File: src/rtl/alu_requester.sv
// alu_requester: issues commands into a backpressure-free ALU and returns
// results in issue order. A DEPTH-entry in-order buffer reserves an entry per
// issued op, so a result always has a place to land.
module alu_requester #(
  parameter int DEPTH = 4
) (
  input  logic                       clk,
  input  logic                       rst,
  input  logic                       cmd_valid,
  output logic                       cmd_ready,
  input  logic [2:0]                 cmd_aluop,
  input  logic [31:0]                cmd_a,
  input  logic [31:0]                cmd_b,
  output logic [2:0]                 aluop,
  output logic [31:0]                a,
  output logic [31:0]                b,
  output logic                       valid_i,
  input  logic [31:0]                f,
  input  logic                       valid_o,
  output logic                       rsp_valid,
  input  logic                       rsp_ready,
  output logic [2:0]                 rsp_aluop,
  output logic [31:0]                rsp_a,
  output logic [31:0]                rsp_b,
  output logic [31:0]                rsp_f,
  output logic [$clog2(DEPTH):0]     inflight,
  output logic                       err
);
  localparam int AW = $clog2(DEPTH);
  localparam int PW = AW + 1;

  typedef struct packed {
    logic [2:0]  aluop;
    logic [31:0] a;
    logic [31:0] b;
    logic [31:0] f;
  } entry_t;

  entry_t [DEPTH-1:0] ent_q, ent_d;
  logic [DEPTH-1:0]   done_q, done_d;
  logic [PW-1:0]      alloc_ptr_q, alloc_ptr_d;
  logic [PW-1:0]      res_ptr_q, res_ptr_d;
  logic [PW-1:0]      head_ptr_q, head_ptr_d;
  logic               err_q, err_d;
  logic               valid_i_q, valid_i_d;
  logic [2:0]         aluop_q, aluop_d;
  logic [31:0]        a_q, a_d;
  logic [31:0]        b_q, b_d;

  logic [PW-1:0] count;
  logic [AW-1:0] alloc_idx, res_idx, head_idx;
  logic          issue, capture, pop;

  // Occupancy and handshakes; cmd_ready looks only at registered pointers,
  // so a pop this cycle frees its slot for the next cycle, not this one.
  always_comb begin
    count     = alloc_ptr_q - head_ptr_q;
    inflight  = alloc_ptr_q - res_ptr_q;
    alloc_idx = alloc_ptr_q[AW-1:0];
    res_idx   = res_ptr_q[AW-1:0];
    head_idx  = head_ptr_q[AW-1:0];
    cmd_ready = !rst && (count < PW'(DEPTH));
    rsp_valid = done_q[head_idx] && (count != '0);
    issue     = cmd_valid && cmd_ready;
    capture   = valid_o && (inflight != '0);
    pop       = rsp_valid && rsp_ready;
    rsp_aluop = ent_q[head_idx].aluop;
    rsp_a     = ent_q[head_idx].a;
    rsp_b     = ent_q[head_idx].b;
    rsp_f     = ent_q[head_idx].f;
    aluop     = aluop_q;
    a         = a_q;
    b         = b_q;
    valid_i   = valid_i_q;
    err       = err_q;
  end

  // Next state: issue, capture and pop touch distinct entries, so their
  // updates can be applied in any order within the same cycle.
  always_comb begin
    ent_d       = ent_q;
    done_d      = done_q;
    alloc_ptr_d = alloc_ptr_q;
    res_ptr_d   = res_ptr_q;
    head_ptr_d  = head_ptr_q;
    err_d       = err_q;
    valid_i_d   = issue;
    aluop_d     = aluop_q;
    a_d         = a_q;
    b_d         = b_q;
    if (issue) begin
      ent_d[alloc_idx].aluop = cmd_aluop;
      ent_d[alloc_idx].a     = cmd_a;
      ent_d[alloc_idx].b     = cmd_b;
      ent_d[alloc_idx].f     = '0;
      done_d[alloc_idx]      = 1'b0;
      alloc_ptr_d            = alloc_ptr_q + PW'(1);
      aluop_d                = cmd_aluop;
      a_d                    = cmd_a;
      b_d                    = cmd_b;
    end
    if (capture) begin
      ent_d[res_idx].f = f;
      done_d[res_idx]  = 1'b1;
      res_ptr_d        = res_ptr_q + PW'(1);
    end else if (valid_o) begin
      // A result with nothing outstanding is dropped and flagged.
      err_d = 1'b1;
    end
    if (pop) begin
      done_d[head_idx] = 1'b0;
      head_ptr_d       = head_ptr_q + PW'(1);
    end
  end

  // State register; reset discards every entry at once.
  always_ff @(posedge clk or posedge rst) begin
    if (rst) begin
      ent_q       <= '0;
      done_q      <= '0;
      alloc_ptr_q <= '0;
      res_ptr_q   <= '0;
      head_ptr_q  <= '0;
      err_q       <= 1'b0;
      valid_i_q   <= 1'b0;
      aluop_q     <= '0;
      a_q         <= '0;
      b_q         <= '0;
    end else begin
      ent_q       <= ent_d;
      done_q      <= done_d;
      alloc_ptr_q <= alloc_ptr_d;
      res_ptr_q   <= res_ptr_d;
      head_ptr_q  <= head_ptr_d;
      err_q       <= err_d;
      valid_i_q   <= valid_i_d;
      aluop_q     <= aluop_d;
      a_q         <= a_d;
      b_q         <= b_d;
    end
  end
endmodule

File: config.mk
export PLATFORM = asap7
export DESIGN_NAME = alu_requester
export DESIGN_NICKNAME = d
export VERILOG_FILES = /design/src/rtl/alu_requester.sv
export SDC_FILE = /design/constraint.sdc
export NUM_CORES = 1
export LEC_CHECK = 0
export ABC_AREA = 1
export BUFFER_PORTS_ARGS = -buffer_cell BUFx2_ASAP7_75t_R
export CAP_MARGIN = 5
export CORE_ASPECT_RATIO = 1.25
export CORE_MARGIN = 1.5
export CORE_UTILIZATION = 50
export CORNER = BC
export DETAILED_ROUTE_END_ITERATION = 10
export PLACE_DENSITY_LB_ADDON = 0.25
export SKIP_CTS_REPAIR_TIMING = 1
export SYNTH_ARGS = -nofsm -noshare
export SYNTH_HDL_FRONTEND = slang
export SYNTH_SLANG_ARGS = --single-unit
export TNS_END_PERCENT = 5
File: constraint.sdc
# times in ps, capacitances in fF
create_clock -name clk -period 1534 [get_ports clk]
set_input_delay 153.4 -clock clk [delete_from_list [all_inputs] [get_ports clk]]
set_output_delay 153.4 -clock clk [all_outputs]
set_load 5 [all_outputs]
File: asap7_excerpts/config.mk
# From asap7/config.mk (excerpt)
# The design's config.mk overrides what is set with ?=.
export DONT_USE_CELLS          = *x1p*_ASAP7* *xp*_ASAP7*
export DONT_USE_CELLS          += SDF* ICG*
export IO_PLACER_H             ?= M4
export IO_PLACER_V             ?= M5
export MIN_ROUTING_LAYER       ?= M2
export MIN_CLK_ROUTING_LAYER   ?= M4
export MAX_ROUTING_LAYER       ?= M7
File: asap7_excerpts/tech.lef
# From asap7/lef/asap7_tech_1x_201209.lef (excerpt)
LAYER M2
  TYPE ROUTING ;
  DIRECTION HORIZONTAL ;
  WIDTH 0.018 ;
  PITCH 0.045 0.036 ;
END M2
LAYER M3
  TYPE ROUTING ;
  DIRECTION VERTICAL ;
  PITCH 0.036 ;
  WIDTH 0.018 ;
END M3
LAYER M4
  TYPE ROUTING ;
  DIRECTION HORIZONTAL ;
  PITCH 0.048 ;
  WIDTH 0.024 ;
END M4
LAYER M5
  TYPE ROUTING ;
  DIRECTION VERTICAL ;
  PITCH 0.048 ;
  WIDTH 0.024 ;
END M5
LAYER M6
  TYPE ROUTING ;
  DIRECTION HORIZONTAL ;
  PITCH 0.064 ;
  WIDTH 0.032 ;
END M6
LAYER M7
  TYPE ROUTING ;
  DIRECTION VERTICAL ;
  PITCH 0.064 ;
  WIDTH 0.032 ;
  TYPE ROUTING ;
  DIRECTION VERTICAL ;
END M7
# From asap7/lef/asap7sc7p5t_28_R_1x_220121a.lef (excerpt)
SITE asap7sc7p5t
  CLASS CORE ;
  SIZE 0.054 BY 0.270 ;
END asap7sc7p5t
File: asap7_excerpts/setRC.tcl
# From asap7/setRC.tcl (excerpt)
# kohm/um and fF/um, for estimates until the routed wires are extracted.
set_layer_rc -layer M2 -resistance 4.62311E-02 -capacitance 1.84542E-01
set_layer_rc -layer M3 -resistance 3.63251E-02 -capacitance 1.53955E-01
set_layer_rc -layer M4 -resistance 2.03083E-02 -capacitance 1.89434E-01
set_layer_rc -layer M5 -resistance 1.93005E-02 -capacitance 1.71593E-01
set_layer_rc -layer M6 -resistance 1.18619E-02 -capacitance 1.76146E-01
set_layer_rc -layer M7 -resistance 1.25311E-02 -capacitance 1.47030E-01
set_wire_rc -signal -resistance 3.23151E-02 -capacitance 1.73323E-01
set_wire_rc -clock -resistance 5.13971E-02 -capacitance 1.44549E-01
File: asap7_excerpts/cells.lib
/* An excerpt, not the whole library; the values are those that the flow read. It holds, for a
   selection of cell families, the type with the most instances after synthesis of run 1. Some cells
   of the worst setup path after synthesis of run 1 are included. Delay tables are given for some
   arcs of that path. Where several tables fit an arc's edges, the slowest sets its delay; tables
   that set no delay on this path are left out. Further tables are examples, with their first few
   index points only. All files have the units and conditions of the first. Everything else is left
   out. */
/* asap7/lib/NLDM/asap7sc7p5t_INVBUF_RVT_FF_nldm_220122.lib.gz */
library (asap7sc7p5t_INVBUF_RVT_FF_nldm_211120) {
  delay_model : table_lookup;
  capacitive_load_unit (1,ff);
  leakage_power_unit : "1pW";
  time_unit : "1ps";
  voltage_unit : "1V";
  input_threshold_pct_fall : 50;
  input_threshold_pct_rise : 50;
  nom_temperature : 0;
  nom_voltage : 0.77;
  output_threshold_pct_fall : 50;
  output_threshold_pct_rise : 50;
  slew_lower_threshold_pct_fall : 10;
  slew_lower_threshold_pct_rise : 10;
  slew_upper_threshold_pct_fall : 90;
  slew_upper_threshold_pct_rise : 90;
  operating_conditions (PVT_0P77V_0C) {
    process : 1;
    temperature : 0;
    voltage : 0.77;
  }
  lu_table_template (delay_template_7x7_x1) {
    variable_1 : input_net_transition;
    variable_2 : total_output_net_capacitance;
  }
  cell (INVx1_ASAP7_75t_R) {
    area : 0.04374;
    leakage_power () {
      value : 32.6162;
    }
    pin (Y) {
      direction : output;
      function : "!A";
      max_capacitance : 46.08;
      timing () {
        related_pin : "A";
        timing_sense : negative_unate;
        timing_type : combinational;
        cell_rise (delay_template_7x7_x1) {
          index_1 ("5, 10, 20, 40, 80, 160, 320");
          index_2 ("0.72, 1.44, 2.88, 5.76, 11.52, 23.04, 46.08");
          values ( \
            "5.14806, 7.10554, 10.9386, 18.4988, 33.611, 63.8098, 124.057", \
            "6.61307, 8.77241, 12.5882, 20.1878, 35.2695, 65.3812, 125.717", \
            "8.68634, 11.5546, 16.0743, 23.6779, 38.7117, 68.7532, 129.057", \
            "11.5826, 15.3862, 21.4407, 30.6086, 45.8807, 76.0423, 136.01", \
            "15.5679, 20.7902, 28.861, 41.2033, 59.6935, 89.9615, 149.886", \
            "21.3729, 28.3053, 39.0587, 55.8996, 80.5968, 117.616, 178.899", \
            "30.1036, 39.2435, 53.6985, 75.924, 109.691, 159.007, 233.942" \
          );
        }
      }
    }
    pin (A) {
      direction : input;
      capacitance : 0.683716;
    }
  }
}
/* asap7/lib/NLDM/asap7sc7p5t_OA_RVT_FF_nldm_211120.lib.gz */
library (asap7sc7p5t_OA_RVT_FF_nldm_211120) {
  lu_table_template (delay_template_7x7_x1) {
    variable_1 : input_net_transition;
    variable_2 : total_output_net_capacitance;
  }
  cell (OAI21x1_ASAP7_75t_R) {
    area : 0.11664;
    leakage_power () {
      value : 91.5746;
    }
    pin (Y) {
      direction : output;
      function : "(!A1 * !A2) + (!B)";
      max_capacitance : 46.08;
      timing () {
        related_pin : "B";
        timing_sense : negative_unate;
        timing_type : combinational;
        when : "(!A1 * A2)";
        cell_fall (delay_template_7x7_x1) {
          index_1 ("5, 10, 20, 40, 80, 160, 320");
          index_2 ("0.72, 1.44, 2.88, 5.76, 11.52, 23.04, 46.08");
          values ( \
            "6.41503, 7.94793, 10.8912, 16.7177, 28.2227, 51.147, 97.0031", \
            "7.78411, 9.36725, 12.2977, 18.1639, 29.6751, 52.5956, 98.4508", \
            "9.66994, 11.7389, 15.2334, 21.1872, 32.652, 55.5896, 101.466", \
            "12.1052, 14.8063, 19.3571, 26.8192, 38.8282, 61.7045, 107.501", \
            "15.1958, 18.5703, 24.6103, 34.2527, 49.8587, 74.4561, 119.809", \
            "19.0765, 23.6156, 31.3625, 44.044, 64.2325, 95.8091, 145.462", \
            "23.9002, 29.6323, 39.6863, 56.1053, 82.5741, 124.173, 187.561" \
          );
        }
      }
    }
    pin (A1) {
      direction : input;
      capacitance : 1.23921;
    }
    pin (A2) {
      direction : input;
      capacitance : 1.07892;
    }
    pin (B) {
      direction : input;
      capacitance : 1.37889;
    }
  }
}
/* asap7/lib/NLDM/asap7sc7p5t_SIMPLE_RVT_FF_nldm_211120.lib.gz */
library (asap7sc7p5t_SIMPLE_RVT_FF_nldm_250407) {
  lu_table_template (delay_template_7x7) {
    variable_1 : input_net_transition;
    variable_2 : total_output_net_capacitance;
  }
  cell (NOR2x1_ASAP7_75t_R) {
    area : 0.08748;
    pin (Y) {
      direction : output;
      function : "(!A * !B)";
      max_capacitance : 46.08;
      timing () {
        related_pin : "B";
        timing_sense : negative_unate;
        timing_type : combinational;
        cell_rise (delay_template_7x7) {
          index_1 ("5, 10, 20, 40, 80, 160, 320");
          index_2 ("0.72, 1.44, 2.88, 5.76, 11.52, 23.04, 46.08");
          values ( \
            "5.97304, 7.93538, 11.7201, 19.1487, 33.8854, 63.3077, 122.093", \
            "7.35075, 9.4301, 13.2457, 20.7021, 35.4657, 64.9064, 123.721", \
            "9.11875, 11.9025, 16.3684, 23.8618, 38.6546, 68.128, 126.977", \
            "11.4874, 15.1058, 20.9371, 30.0901, 45.1159, 74.5354, 133.43", \
            "14.5919, 19.3293, 27.0275, 39.0425, 57.5385, 87.6138, 146.398", \
            "18.7822, 24.9336, 34.8863, 50.7146, 75.1764, 112.421, 172.605", \
            "24.3169, 32.3296, 45.2711, 65.9873, 98.0907, 147.468, 222.148" \
          );
        }
      }
    }
    pin (A) {
      direction : input;
      capacitance : 1.08944;
    }
    pin (B) {
      direction : input;
      capacitance : 1.10419;
    }
  }
}
/* asap7/lib/NLDM/asap7sc7p5t_SEQ_RVT_FF_nldm_220123.lib */
library (asap7sc7p5t_SEQ_RVT_FF_nldm_220123) {
  power_lut_template (passive_power_template_7x1) {
    variable_1 : input_transition_time;
  }
  cell (DFFASRHQNx1_ASAP7_75t_R) {
    area : 0.37908;
    leakage_power () {
      value : 190.671;
    }
    pin (QN) {
      direction : output;
      function : "IQN";
      max_capacitance : 46.08;
    }
    pin (CLK) {
      direction : input;
      capacitance : 0.503152;
      internal_power () {
        when : "(!D * !RESETN * !SETN * !QN)";
        rise_power (passive_power_template_7x1) {
          index_1 ("5, 10");
          values ( \
            "0.3345, 0.32966" \
          );
        }
      }
    }
    pin (D) {
      direction : input;
      capacitance : 0.623429;
    }
    pin (RESETN) {
      direction : input;
      capacitance : 0.802909;
    }
    pin (SETN) {
      direction : input;
      capacitance : 1.16446;
    }
    ff (IQN,IQNN) {
      clear : "!SETN";
      clocked_on : "CLK";
      next_state : "!D";
      preset : "!RESETN";
    }
  }
}
* After elaboration in Yosys (flattened, before gate mapping)
Index checks and enable logic that the tools add are counted.
** Cells by class
- Add/sub/neg operators :: 5
- Order comparisons :: 7
- Bitwise gates (word level) :: 6
- Reductions and logical operators :: 12
- Multiplexer cells :: 30
** Operators by type and width (number)
- $bwmux W396 :: 5
- $demux W99 S2 :: 5
- $mux W396 :: 2
- $bmux W99 S2 :: 1
- $mux W99 :: 2
- $mux W96 :: 1
- $mux W32 :: 2
- $mux W64 :: 1
- $mux W4 :: 3
- $add A3 B1 Y3 const B :: 3
- $lt A2 B3 Y1 const B :: 3
- $and A4 B4 Y4 :: 2
- $logic_and A1 B1 Y1 :: 8
- $not A4 Y4 :: 2
- $demux W1 S2 :: 3
- $ge A2 B1 Y1 const B :: 3
- $reduce_bool A3 Y1 :: 2
- $sub A3 B3 Y3 :: 2
- $mux W1 :: 4
- $or A4 B4 Y4 :: 1
- $lt A3 B3 Y1 const B :: 1
- $bmux W1 S2 :: 1
- $reduce_and A2 Y1 :: 1
- $logic_not A1 Y1 :: 1
- $not A1 Y1 :: 1
** Storage, ports and cells
- Output and inout port bits :: 173
- Register bits after elaboration :: 478
- Word-level logic and storage cells :: 85
- Bits of input ports :: 104

* Logic depth before layout (Yosys ltp)
Gate-level depths: netlist of run 1.
- Depth in word-level cells :: 11
- Mapped depth :: 13
- Depth with buffers taken out :: 10

* Worst setup path after synthesis of run 1
OpenSTA, ideal clock, no wires.
- Kind :: in2out
- Start :: input port rst
- End :: output port cmd_ready
- Data required time :: 1380.6 ps
- Setup slack :: 32.0 ps
- Arrival :: 1348.6 ps
- Path buffers :: 0
- Stages :: 3
- Cells stage by stage :: INVx1 -> OAI21x1 -> NOR2x1
** On the way
- Word-level cells in the longest chain between the ends :: 2
** Ends and longest elaborated chain
- start: declaration :: line 8 : input logic rst,
- $logic_not A1 Y1 (no source line)
- $logic_and A1 B1 Y1 :: line 62 : cmd_ready = !rst && (count < PW'(DEPTH));
- end: declaration :: line 10 : output logic cmd_ready,
Every way passes these cells.

* Use of the excerpt's cells after synthesis of run 1
** Instances and area
- OAI21x1 :: number 708, total area 82.581 um2
- INVx1 :: number 506, total area 22.132 um2
- DFFASRHQNx1 :: number 478, total area 181.200 um2
- NOR2x1 :: number 89, total area 7.786 um2
- other types (26) :: number 677, total area 79.155 um2
- total :: number 2458, total area 372.854 um2

* Cell delays on the worst setup path before layout of run 1
OpenSTA, ideal clock, no wires.
** Start of the path
- Kind :: in2out
- Arrival at the input port :: 153.4 ps
** Arcs
- INVx1 :: pins A to Y, edge in and out fall to rise, input transition 0.0 ps, fanout 479, load 385.17 fF, cell delay 1007.8 ps
- OAI21x1 :: pins B to Y, edge in and out rise to fall, input transition 2275.8 ps, fanout 2, load 2.53 fF, cell delay 132.2 ps
- NOR2x1 :: pins B to Y, edge in and out fall to rise, input transition 259.8 ps, fanout 1, load 5.00 fF, cell delay 55.3 ps
** End of the path
- Arrival :: 1348.6 ps
- Data required time :: 1380.6 ps
- Setup slack :: 32.0 ps

==> run_results.csv, run 1 <==
group,metric,value,unit
outcome,status,"complete, but fails checks",
outcome,violations,"slew limit",
synth,postSynthAreaPerCell,0.152,sq um
global_routing,grt_pass1_wl,13.2,mm
global_routing,overflow,0,
finish,num-nets-final,3149,
sta,period_share,35.6,%
synth,yosys_register_bits,478,
setup_path,critPathKind,"reg -> reg",
hold_path,min_from,"ent_q[110]$_DFF_PP0_",
sta,skew,9.21,ps
power,vdd_drop_max,2.00,mV
placed_design,place_ws,1004,ps
cts,clk_path_buf_depth,3,
cts,cts_max_level,1,
synth,ys_async_sr_fraction,100,%
finish,area_growth,11.6,%
cts,numCtsBuffers,25,
synth,yosysUniqueCellTypes,30,
synth,yosysWarnings,1,
finish,instances_no_fill,3284,
floorplanning,die_h,33.5,um
finish,drive_gt1_share,12.6,%
drt,vias_per_cell,7.59,
setup_path,r2r_setup_slack,988,ps
placed_design,gp_congestion,0.554,
setup_path,crit_required,1595,ps
floorplanning,die-width,27.4,um
floorplanning,initial_utilization,50.5,%
setup_path,reg2reg_from,"res_ptr_q[0]$_DFFE_PP0P_",
floorplanning,ios,277,
cts,cts.sinks,478,
drt,vias,24923,
setup_path,r2r_end,"ent_q[302]$_DFF_PP0_",
drt,drtIter0Drc,561,
cts,cts_tree,"built",
drt,wirelength,8.60,mm
finish,fill_cells,3804,
synth,yosys.area.top_type,"DFFASRHQNx1",
synth,synth_top_cell_area_share,48.6,%
sta,period_needed,546,ps
placed_design,dpl-instance-area,406,sq um
drt,drt_pre_antenna_iters,5,
sta,hold_viol_final,0,
synth,ys.flop_type,"DFFASRHQNx1",
drt,drc,0,
sta,worst_pin_slew,332,ps
placed_design,dp.cells,3240,
sta,rsz0062_at_grt,"no",
cts,clkTransAtPathRegs,16,ps
setup_path,arrival,607,ps
floorplanning,core,738,sq um
hold_path,min_to,"ent_q[110]$_DFF_PP0_",
synth,syn_inst,2458,
sta,slew_headroom,-3.65,%
sta,fmax,1.83,GHz
sta,worst_slack,988,ps
finish,diodes,0,
synth,synth_common_cells,"OAI21x1, INVx1, DFFASRHQNx1",
flow_run,maxCapViolCount,0,
setup_path,r2r_cells,12,
power,powerDensity,6510,nW/um^2
global_routing,first_global_vias,23117,
sta,setup_viol,0,
floorplanning,die_area,920,sq um
sta,maxSlewViolCount,26,
global_routing,track_usage,11.0,%
cts,cts_root_buf,"BUFx8",
synth,synth.cell_area,373,sq um
setup_path,endpoint_kind,"flop",
setup_path,crit_fanout,69,
global_routing,grt_max_degree,125,
synth,yosysMostFrequentCell,"OAI21x1",
synth,synthTopCellsByArea,"DFFASRHQNx1, OAI21x1, INVx1, NAND3x1, AO221x1",
hold_path,holdPathStages,1,
synth,synth-seq-area-share,48.6,%
floorplanning,rows,112,
power,p_leak,160,nW
drt,ant_nets,0,
hold_path,hold_path.class,"reg -> reg",
placed_design,place_hpwl,5.44,mm
sta,tns,0,ps
cts,clock_latency,75,ps
placed_design,io_buffers,276,
drt,routedWlPerCell,2.62,um
sta,holdWs,38.1,ps
setup_path,start_kind,"flop",
finish,stdcell_area,416,sq um
-- worst max-delay path, cell delays in order, from the launching register on --
cell,delay [ps]
DFFASRHQNx1,57
INVx1,23
NAND2x1,12
FAx1,26
XNOR2x2,31
NOR2x1,11
OAI21x1,22
NAND2x2,12
BUFx3,43
INVx4,94
BUFx6f,65
NAND3x1,33
OAI21x1,12
-- state kept, by name, summed over array words and instances, names as in the netlist --
name         flops
a               32
alloc_ptr_q      3
aluop            3
b               32
done_q           4
ent_q          396
err              1
head_ptr_q       3
res_ptr_q        3
valid_i          1
-- per-layer routing --
layer / vias to the layer above / wire, um / GRT usage, % / part of all wire [%]
M5: 0 / 195 / 1.57 / 2.3
M3: 1485 / 4650 / 25.0 / 54
M1: 8760 / - / - / -
M7: - / 0 / 0 / 0
M6: 0 / 0 / 0 / 0
M4: 191 / 822 / 2.19 / 9.6
M2: 14487 / 2930 / 24.6 / 34
-- power by group --
part	switching [mW]	internal (mW)	leakage, nW
Sequential	0.105	0.769	53.6
Combinational	1.02	0.479	96.8
Clock	0.163	0.176	9.71
Total	1.29	1.42	160
-- worst max-delay path by stage --
stage | from | to | slack (ps) | cells past startpoint
floorplan | rst | cmd_ready | 32 | 3
CTS | head_ptr_q[0]$_DFFE_PP0P_ | rsp_f[31] | 981 | 5
detailed placement | rst | alloc_ptr_q[1]$_DFFE_PP0P_ | 1004 | 7
global placement | rst | alloc_ptr_q[1]$_DFFE_PP0P_ | 1013 | 7
global route | head_ptr_q[0]$_DFFE_PP0P_ | rsp_f[31] | 972 | 5
finish | res_ptr_q[0]$_DFFE_PP0P_ | ent_q[302]$_DFF_PP0_ | 988 | 12
-- stage by stage --
stage	total power, mW	utilization, %
6_report	2.71	56.4
5_1_grt	2.80	56.4
4_1_cts	2.72	56.4
3_5_place_dp	2.39	55.0
3_3_place_gp	2.36	55.0
2_1_floorplan	2.14	-
-- cell families after synthesis --
family | synth area share [%]
buffers and inverters | 10.8
other | 0.0117
and+or+nand+nor | 8.52
adders and majority gates | 0.0547
DFF | 48.6
AOI/OAI and AO/OA | 31.5
xor gates and xnor gates | 0.430
-- cell type report --
class | instances | area (sq um) | share of cell area (%)
repair buffers | 308 | 23.5 | 5.65
clock inverters | 5 | 0.423 | 0.102
multi-input cells | 1242 | 151 | 36.4
tie cells | 478 | 20.9 | 5.02
flip-flops and latches | 478 | 181 | 43.5
inverters | 511 | 22.6 | 5.43
clock buffers | 38 | 9.62 | 2.31
well taps | 224 | 6.53 | 1.57
-- layout by cell type (no fill, tap or decap), drive strengths merged, types with 5 or more instances in the layout --
cell / Yosys / layout
XOR2: 8 / 8
TIEHI: 1 / 478
AND2: 5 / 5
DFFASRHQN: 478 / 478
NOR2: 90 / 90
AO221: 99 / 99
INV: 511 / 516
NAND3: 135 / 135
OAI21: 708 / 708
NAND2: 15 / 15
OAI22: 32 / 32
AOI21: 7 / 7
AO22: 67 / 67
BUF: 226 / 346
AO21: 69 / 69
(Power assumes the default switching activity.)
==> run 2, diff against run 1 <==
- clock period: 1534 -> 480 ps (I/O delays scaled with it)
==> run_results.csv, run 2 (same netlist as run 1, synthesis figures left out) <==
group,metric,value,unit
flow_run,maxCapViolCount,0,
finish,largest_reg_flops,396,
hold_path,hold_path.class,"in -> reg",
drt,vias_per_cell,7.57,
sta,period_share,90.6,%
finish,instances_no_fill,3407,
setup_path,cp_slowest_cell,"DFFASRHQNx1",
drt,ant_nets,0,
drt,drtIter0Drc,607,
power,switchingPower,4.15,mW
cts,cts_root_buf,"BUFx8",
drt,routedWlPerCell,2.57,um
setup_path,worst-path-buf-inv,2,
global_routing,overflow,0,
global_routing,grt_max_degree,133,
setup_path,crit_chain,"NOR2x2 -> BUFx6f -> AO221x1 -> BUFx2",
placed_design,io_buffers,276,
setup_path,critPathKind,"reg -> out",
cts,cts.sinks,478,
cts,clk_path_buf_depth,3,
finish,fin_util,57.7,%
sta,skew,9.44,ps
cts,numCtsBuffers,25,
finish,multiInputGateArea,151,sq um
power,p_total,8.74,mW
sta,fmax,2.30,GHz
placed_design,dpl-instance-area,409,sq um
placed_design,dp.cells,3263,
setup_path,crit_fanout,58,
setup_path,crit_family,"flip-flops",
power,internal_power,4.59,mW
sta,period_needed,435,ps
finish,regArea,181,sq um
finish,regMostFlops,"ent_q",
power,p_seq_share,32.0,%
finish,area_growth,14.3,%
setup_path,r2r_setup_slack,101,ps
setup_path,max_stage_delay,69,ps
cts,cts_tree,"built",
global_routing,track_usage,11.1,%
sta,rsz0062_at_grt,"no",
setup_path,start_kind,"flop",
floorplanning,rows,112,
global_routing,grt_pass1_wl,13.3,mm
placed_design,gp_congestion,0.567,
sta,setup_viol,0,
drt,drc,0,
finish,diodes,0,
floorplanning,die-width,27.4,um
power,powerDensity,20500,nW/um^2
placed_design,place_ws,120,ps
finish,final_common_cell,"OAI21x1",
sta,tns,0,ps
power,p_sw_share,47.5,%
drt,vias,25782,
drt,drt_pre_antenna_iters,4,
sta,worst_pin_slew,281,ps
cts,clock_latency,77,ps
cts,clkTransAtPathRegs,16,ps
placed_design,place_hpwl,5.55,mm
global_routing,first_global_vias,23099,
drt,wirelength,8.76,mm
sta,maxSlewViolCount,0,
sta,worst_slack,45.1,ps
finish,num-nets-final,3273,
setup_path,crit_required,432,ps
setup_path,endpoint_kind,"primary output",
sta,hold_viol_final,0,
floorplanning,ios,277,
setup_path,arrival,387,ps
floorplanning,core,738,sq um
floorplanning,die_h,33.5,um
finish,fill_cells,3731,
power,vdd_drop_max,7.36,mV
cts,cts_max_level,1,
finish,drive_gt1_share,16.0,%
power,clkPwrFrac,12.5,%
finish,final_cell_mix,"OAI21x1, INVx1, DFFASRHQNx1, TIEHIx1, BUFx2",
floorplanning,die_area,920,sq um
finish,stdcell_area,426,sq um
power,power_frac_comb,55.5,%
floorplanning,initial_utilization,50.5,%
power,p_leak,168,nW
sta,holdWs,5.17,ps
outcome,status,"finished clean",
sta,slew_headroom,12.3,%
run 2: cell types whose count changed in the layout (fill, tap and decap cells not counted), sizes merged:
| cell | delta |
|---|---|
| BUF | +123 |
| INV | -1 |
| CKINVDC | +1 |
run 2: path summary, 6_finish.rpt:
check	from	end	cells past startpoint
min in group asynchronous	rst	ent_q[205]$_DFF_PP0_	4
max reg2reg	res_ptr_q[0]$_DFFE_PP0P_	ent_q[28]$_DFF_PP0_	11
min	f[13]	ent_q[310]$_DFF_PP0_	4
max in group asynchronous	rst	ent_q[383]$_DFF_PP0_	6
min reg2reg	ent_q[121]$_DFF_PP0_	ent_q[121]$_DFF_PP0_	1
max	head_ptr_q[0]$_DFFE_PP0P_	rsp_f[22]	4
run 2: area by class of cell:
class | count | area share [%]
Tap cell | 224 | 1.53
Clock buffer | 37 | 2.23
Clock inverter | 5 | 0.178
Multi-Input combinational cell | 1242 | 35.5
Timing Repair Buffer | 432 | 7.78
Tie cell | 478 | 4.91
Sequential cell | 478 | 42.5
Inverter | 511 | 5.33
run 2: power groups by stage:
stage / sequential [mW] / combinational, mW / clock [mW]
6_report: 2.80 / 4.85 / 1.09
5_1_grt: 2.83 / 5.06 / 1.14
4_1_cts: 2.80 / 4.85 / 1.10
3_5_place_dp: 2.84 / 4.84 / 0
3_3_place_gp: 2.83 / 4.78 / 0
2_1_floorplan: 2.79 / 4.01 / 0
run 2: layer usage:
metal	track usage, %	wire length, um	vias up
M5	1.64	211	0
M3	24.7	4670	1640
M6	0	0	0
M7	0	0	-
M1	-	-	9007
M4	2.34	877	194
M2	25.4	3000	14941
run 2: worst min-delay path: stages:
cell and delay, ps:
BUFx2 10, BUFx2 18, NAND3x1 13, OAI21x1 6
==> run 3, diff against run 2 <==
- ABC_AREA: 1 -> unset
==> run_results.csv, run 3 <==
group,metric,value,unit
synth,postSynthAreaPerCell,0.160,sq um
setup_path,crit_fanout,107,
drt,drc,0,
synth,synthTopCellsByArea,"DFFASRHQNx1, AO211x2, OA21x2, NOR2x1, INVx1",
drt,routed-wl-m3,5.04,mm
sta,tns,0,ps
cts,numCtsBuffers,25,
drt,routedWlPerCell,2.66,um
outcome,status,"complete, but fails checks",
global_routing,overflow,0,
finish,diodes,0,
floorplanning,initial_utilization,50.5,%
sta,hold_viol_final,0,
drt,drt_pre_antenna_iters,4,
hold_path,hold_path.class,"in -> reg",
placed_design,io_buffers,276,
finish,fill_cells,4057,
sta,maxSlewViolCount,101,
drt,wirelength,9.68,mm
placed_design,gp_congestion,0.564,
sta,skew,7.50,ps
finish,fin_util,56.5,%
setup_path,cp-startpoint,"head_ptr_q[1]$_DFFE_PP0P_",
power,p_leak,207,nW
cts,clk_path_buf_depth,3,
setup_path,r2r_setup_slack,106,ps
finish,area_growth,11.9,%
synth,synth_top_cell_area_share,43.2,%
placed_design,dpl-instance-area,450,sq um
floorplanning,rows,119,
finish,final_cell_mix,"DFFASRHQNx1, TIEHIx1, BUFx2, INVx1, OA21x2",
setup_path,arrival,386,ps
outcome,violations,"slew limit",
setup_path,start_kind,"flop",
global_routing,first_global_vias,25238,
placed_design,place_hpwl,5.97,mm
finish,drive_gt1_share,41.2,%
floorplanning,core,831,sq um
setup_path,crit_required,432,ps
power,powerDensity,22200,nW/um^2
drt,vias,28094,
drt,m2Wirelength,3.36,mm
cts,clkTransAtPathRegs,15,ps
sta,slew_headroom,-11.9,%
synth,synth.cell_area,420,sq um
floorplanning,die_h,35.4,um
finish,largest_reg_flops,396,
global_routing,track_usage,10.9,%
hold_path,min_from,"f[12]",
finish,regMostFlops,"ent_q",
cts,cts_tree,"built",
synth,synth_xor_area_share,0.580,%
synth,yosysWarnings,1,
finish,stdcell_area,470,sq um
flow_run,maxCapViolCount,0,
floorplanning,die_area,1020,sq um
synth,synth_fa_ha_area_share,0.0486,%
cts,cts_root_buf,"BUFx8",
sta,worst_pin_slew,358,ps
floorplanning,die-width,28.9,um
drt,vias_per_cell,7.71,
sta,period_needed,434,ps
synth,synth-seq-area-share,43.2,%
sta,setup_viol,0,
global_routing,grt_max_degree,133,
cts,clock_latency,74,ps
cts,cts.sinks,478,
power,vdd_drop_max,11.5,mV
cts,cts_max_level,1,
synth,synth_comb_area_leader,"compound AO/OA/AOI/OAI gates",
sta,period_share,90.4,%
synth,yosysMostFrequentCell,"DFFASRHQNx1",
synth,yosysUniqueCellTypes,39,
synth,ys_async_sr_fraction,100,%
setup_path,endpoint_kind,"primary output",
synth,yosys_register_bits,478,
synth,synth_compound_area_share,38.6,%
global_routing,grt_pass1_wl,14.6,mm
synth,synthSimpleGateAreaFrac,7.53,%
synth,syn_inst,2630,
synth,synth_common_cells,"DFFASRHQNx1, INVx1, OA21x2",
sta,fmax,2.31,GHz
synth,ys.flop_type,"DFFASRHQNx1",
drt,ant_nets,0,
drt,wl_m4,1.09,mm
setup_path,critPathKind,"reg -> out",
setup_path,reg2reg_from,"res_ptr_q[0]$_DFFE_PP0P_",
floorplanning,ios,277,
synth,yosys.area.top_type,"DFFASRHQNx1",
finish,num-nets-final,3437,
sta,rsz0062_at_grt,"no",
drt,drtIter0Drc,746,
==> run 3: changes by cell type in the layout (fill, tap and decap cells not counted), moves of 64 or more <==
cell,before,now
AO21x1,69,170
NAND3x1,134,0
AO32x1,0,64
NAND2x1,11,104
AO221x1,99,0
NOR2x1,87,200
AO211x2,0,335
INVx1,501,377
OA21x2,0,342
OA211x2,0,104
OAI21x1,708,35
==> run 3: worst paths after layout <==
path                       depth (start not counted)                    to
max                                                5             rsp_b[27]
max in group asynchronous                          6  ent_q[320]$_DFF_PP0_
max reg2reg                                        9  ent_q[125]$_DFF_PP0_
min                                                3   ent_q[12]$_DFF_PP0_
min in group asynchronous                          4     a[24]$_DFFE_PP0P_
min reg2reg                                        2  ent_q[363]$_DFF_PP0_
==> run 3: final cells by class <==
type                       count  area [sq um]  share of cell area [%]
clock buffer                  35          9.16                    1.95
clock inverter                 6         0.525                   0.112
inverter                     381          16.9                    3.59
multi-input combinational   1502           197                    41.8
sequential                   478           181                    38.6
tap                          298          8.69                    1.85
tie                          478          20.9                    4.45
timing repair buffer         466          36.0                    7.66
==> run 3: logic make-up (layout without fill, tap and decap cells) <==
| logic type | count (synthesis) | in the layout |
|---|---|---|
| compound gates | 1128 | 1128 |
| xor+xnor | 15 | 15 |
| fa+ha+maj | 1 | 1 |
| buf+inv | 649 | 888 |
| flops | 478 | 478 |
| other cells | 1 | 478 |
| simple gates | 358 | 358 |
==> run 3: per-layer routing <==
layer / vias up / share of wire, % / global-route usage, %
M7: - / 0 / 0
M6: 0 / 0 / 0
M5: 0 / 1.9 / 1.53
M4: 196 / 11 / 2.65
M3: 1855 / 52 / 23.5
M2: 16082 / 35 / 25.4
M1: 9961 / - / -
==> run 3: per-stage QoR <==
step / cells / hold WS (ps) / power, mW / worst slack, ps
2_1_floorplan: 3107 / 47.6 / 8.70 / 27.3
3_5_place_dp: 3465 / 48.4 / 9.34 / 130
6_report: 3644 / 4.56 / 10.4 / 46.2
3_3_place_gp: 3465 / 48.4 / 9.27 / 134
5_1_grt: 3644 / -0.0478 / 10.8 / 42.9
4_1_cts: 3506 / -19.0 / 10.4 / 73.6
==> run 3: worst max-delay path: stages, from the launching register on <==
cell         delay (ps)
DFFASRHQNx1          56
BUFx6f               35
BUFx6f               52
OA211x2              49
AO21x1               20
BUFx2                22
==> run 3: power by group <==
group	switching, mW	internal, mW	total [mW]
Clock	0.531	0.543	1.07
Sequential	0.463	2.69	3.15
Combinational	3.64	2.58	6.22
Total	4.63	5.82	10.4
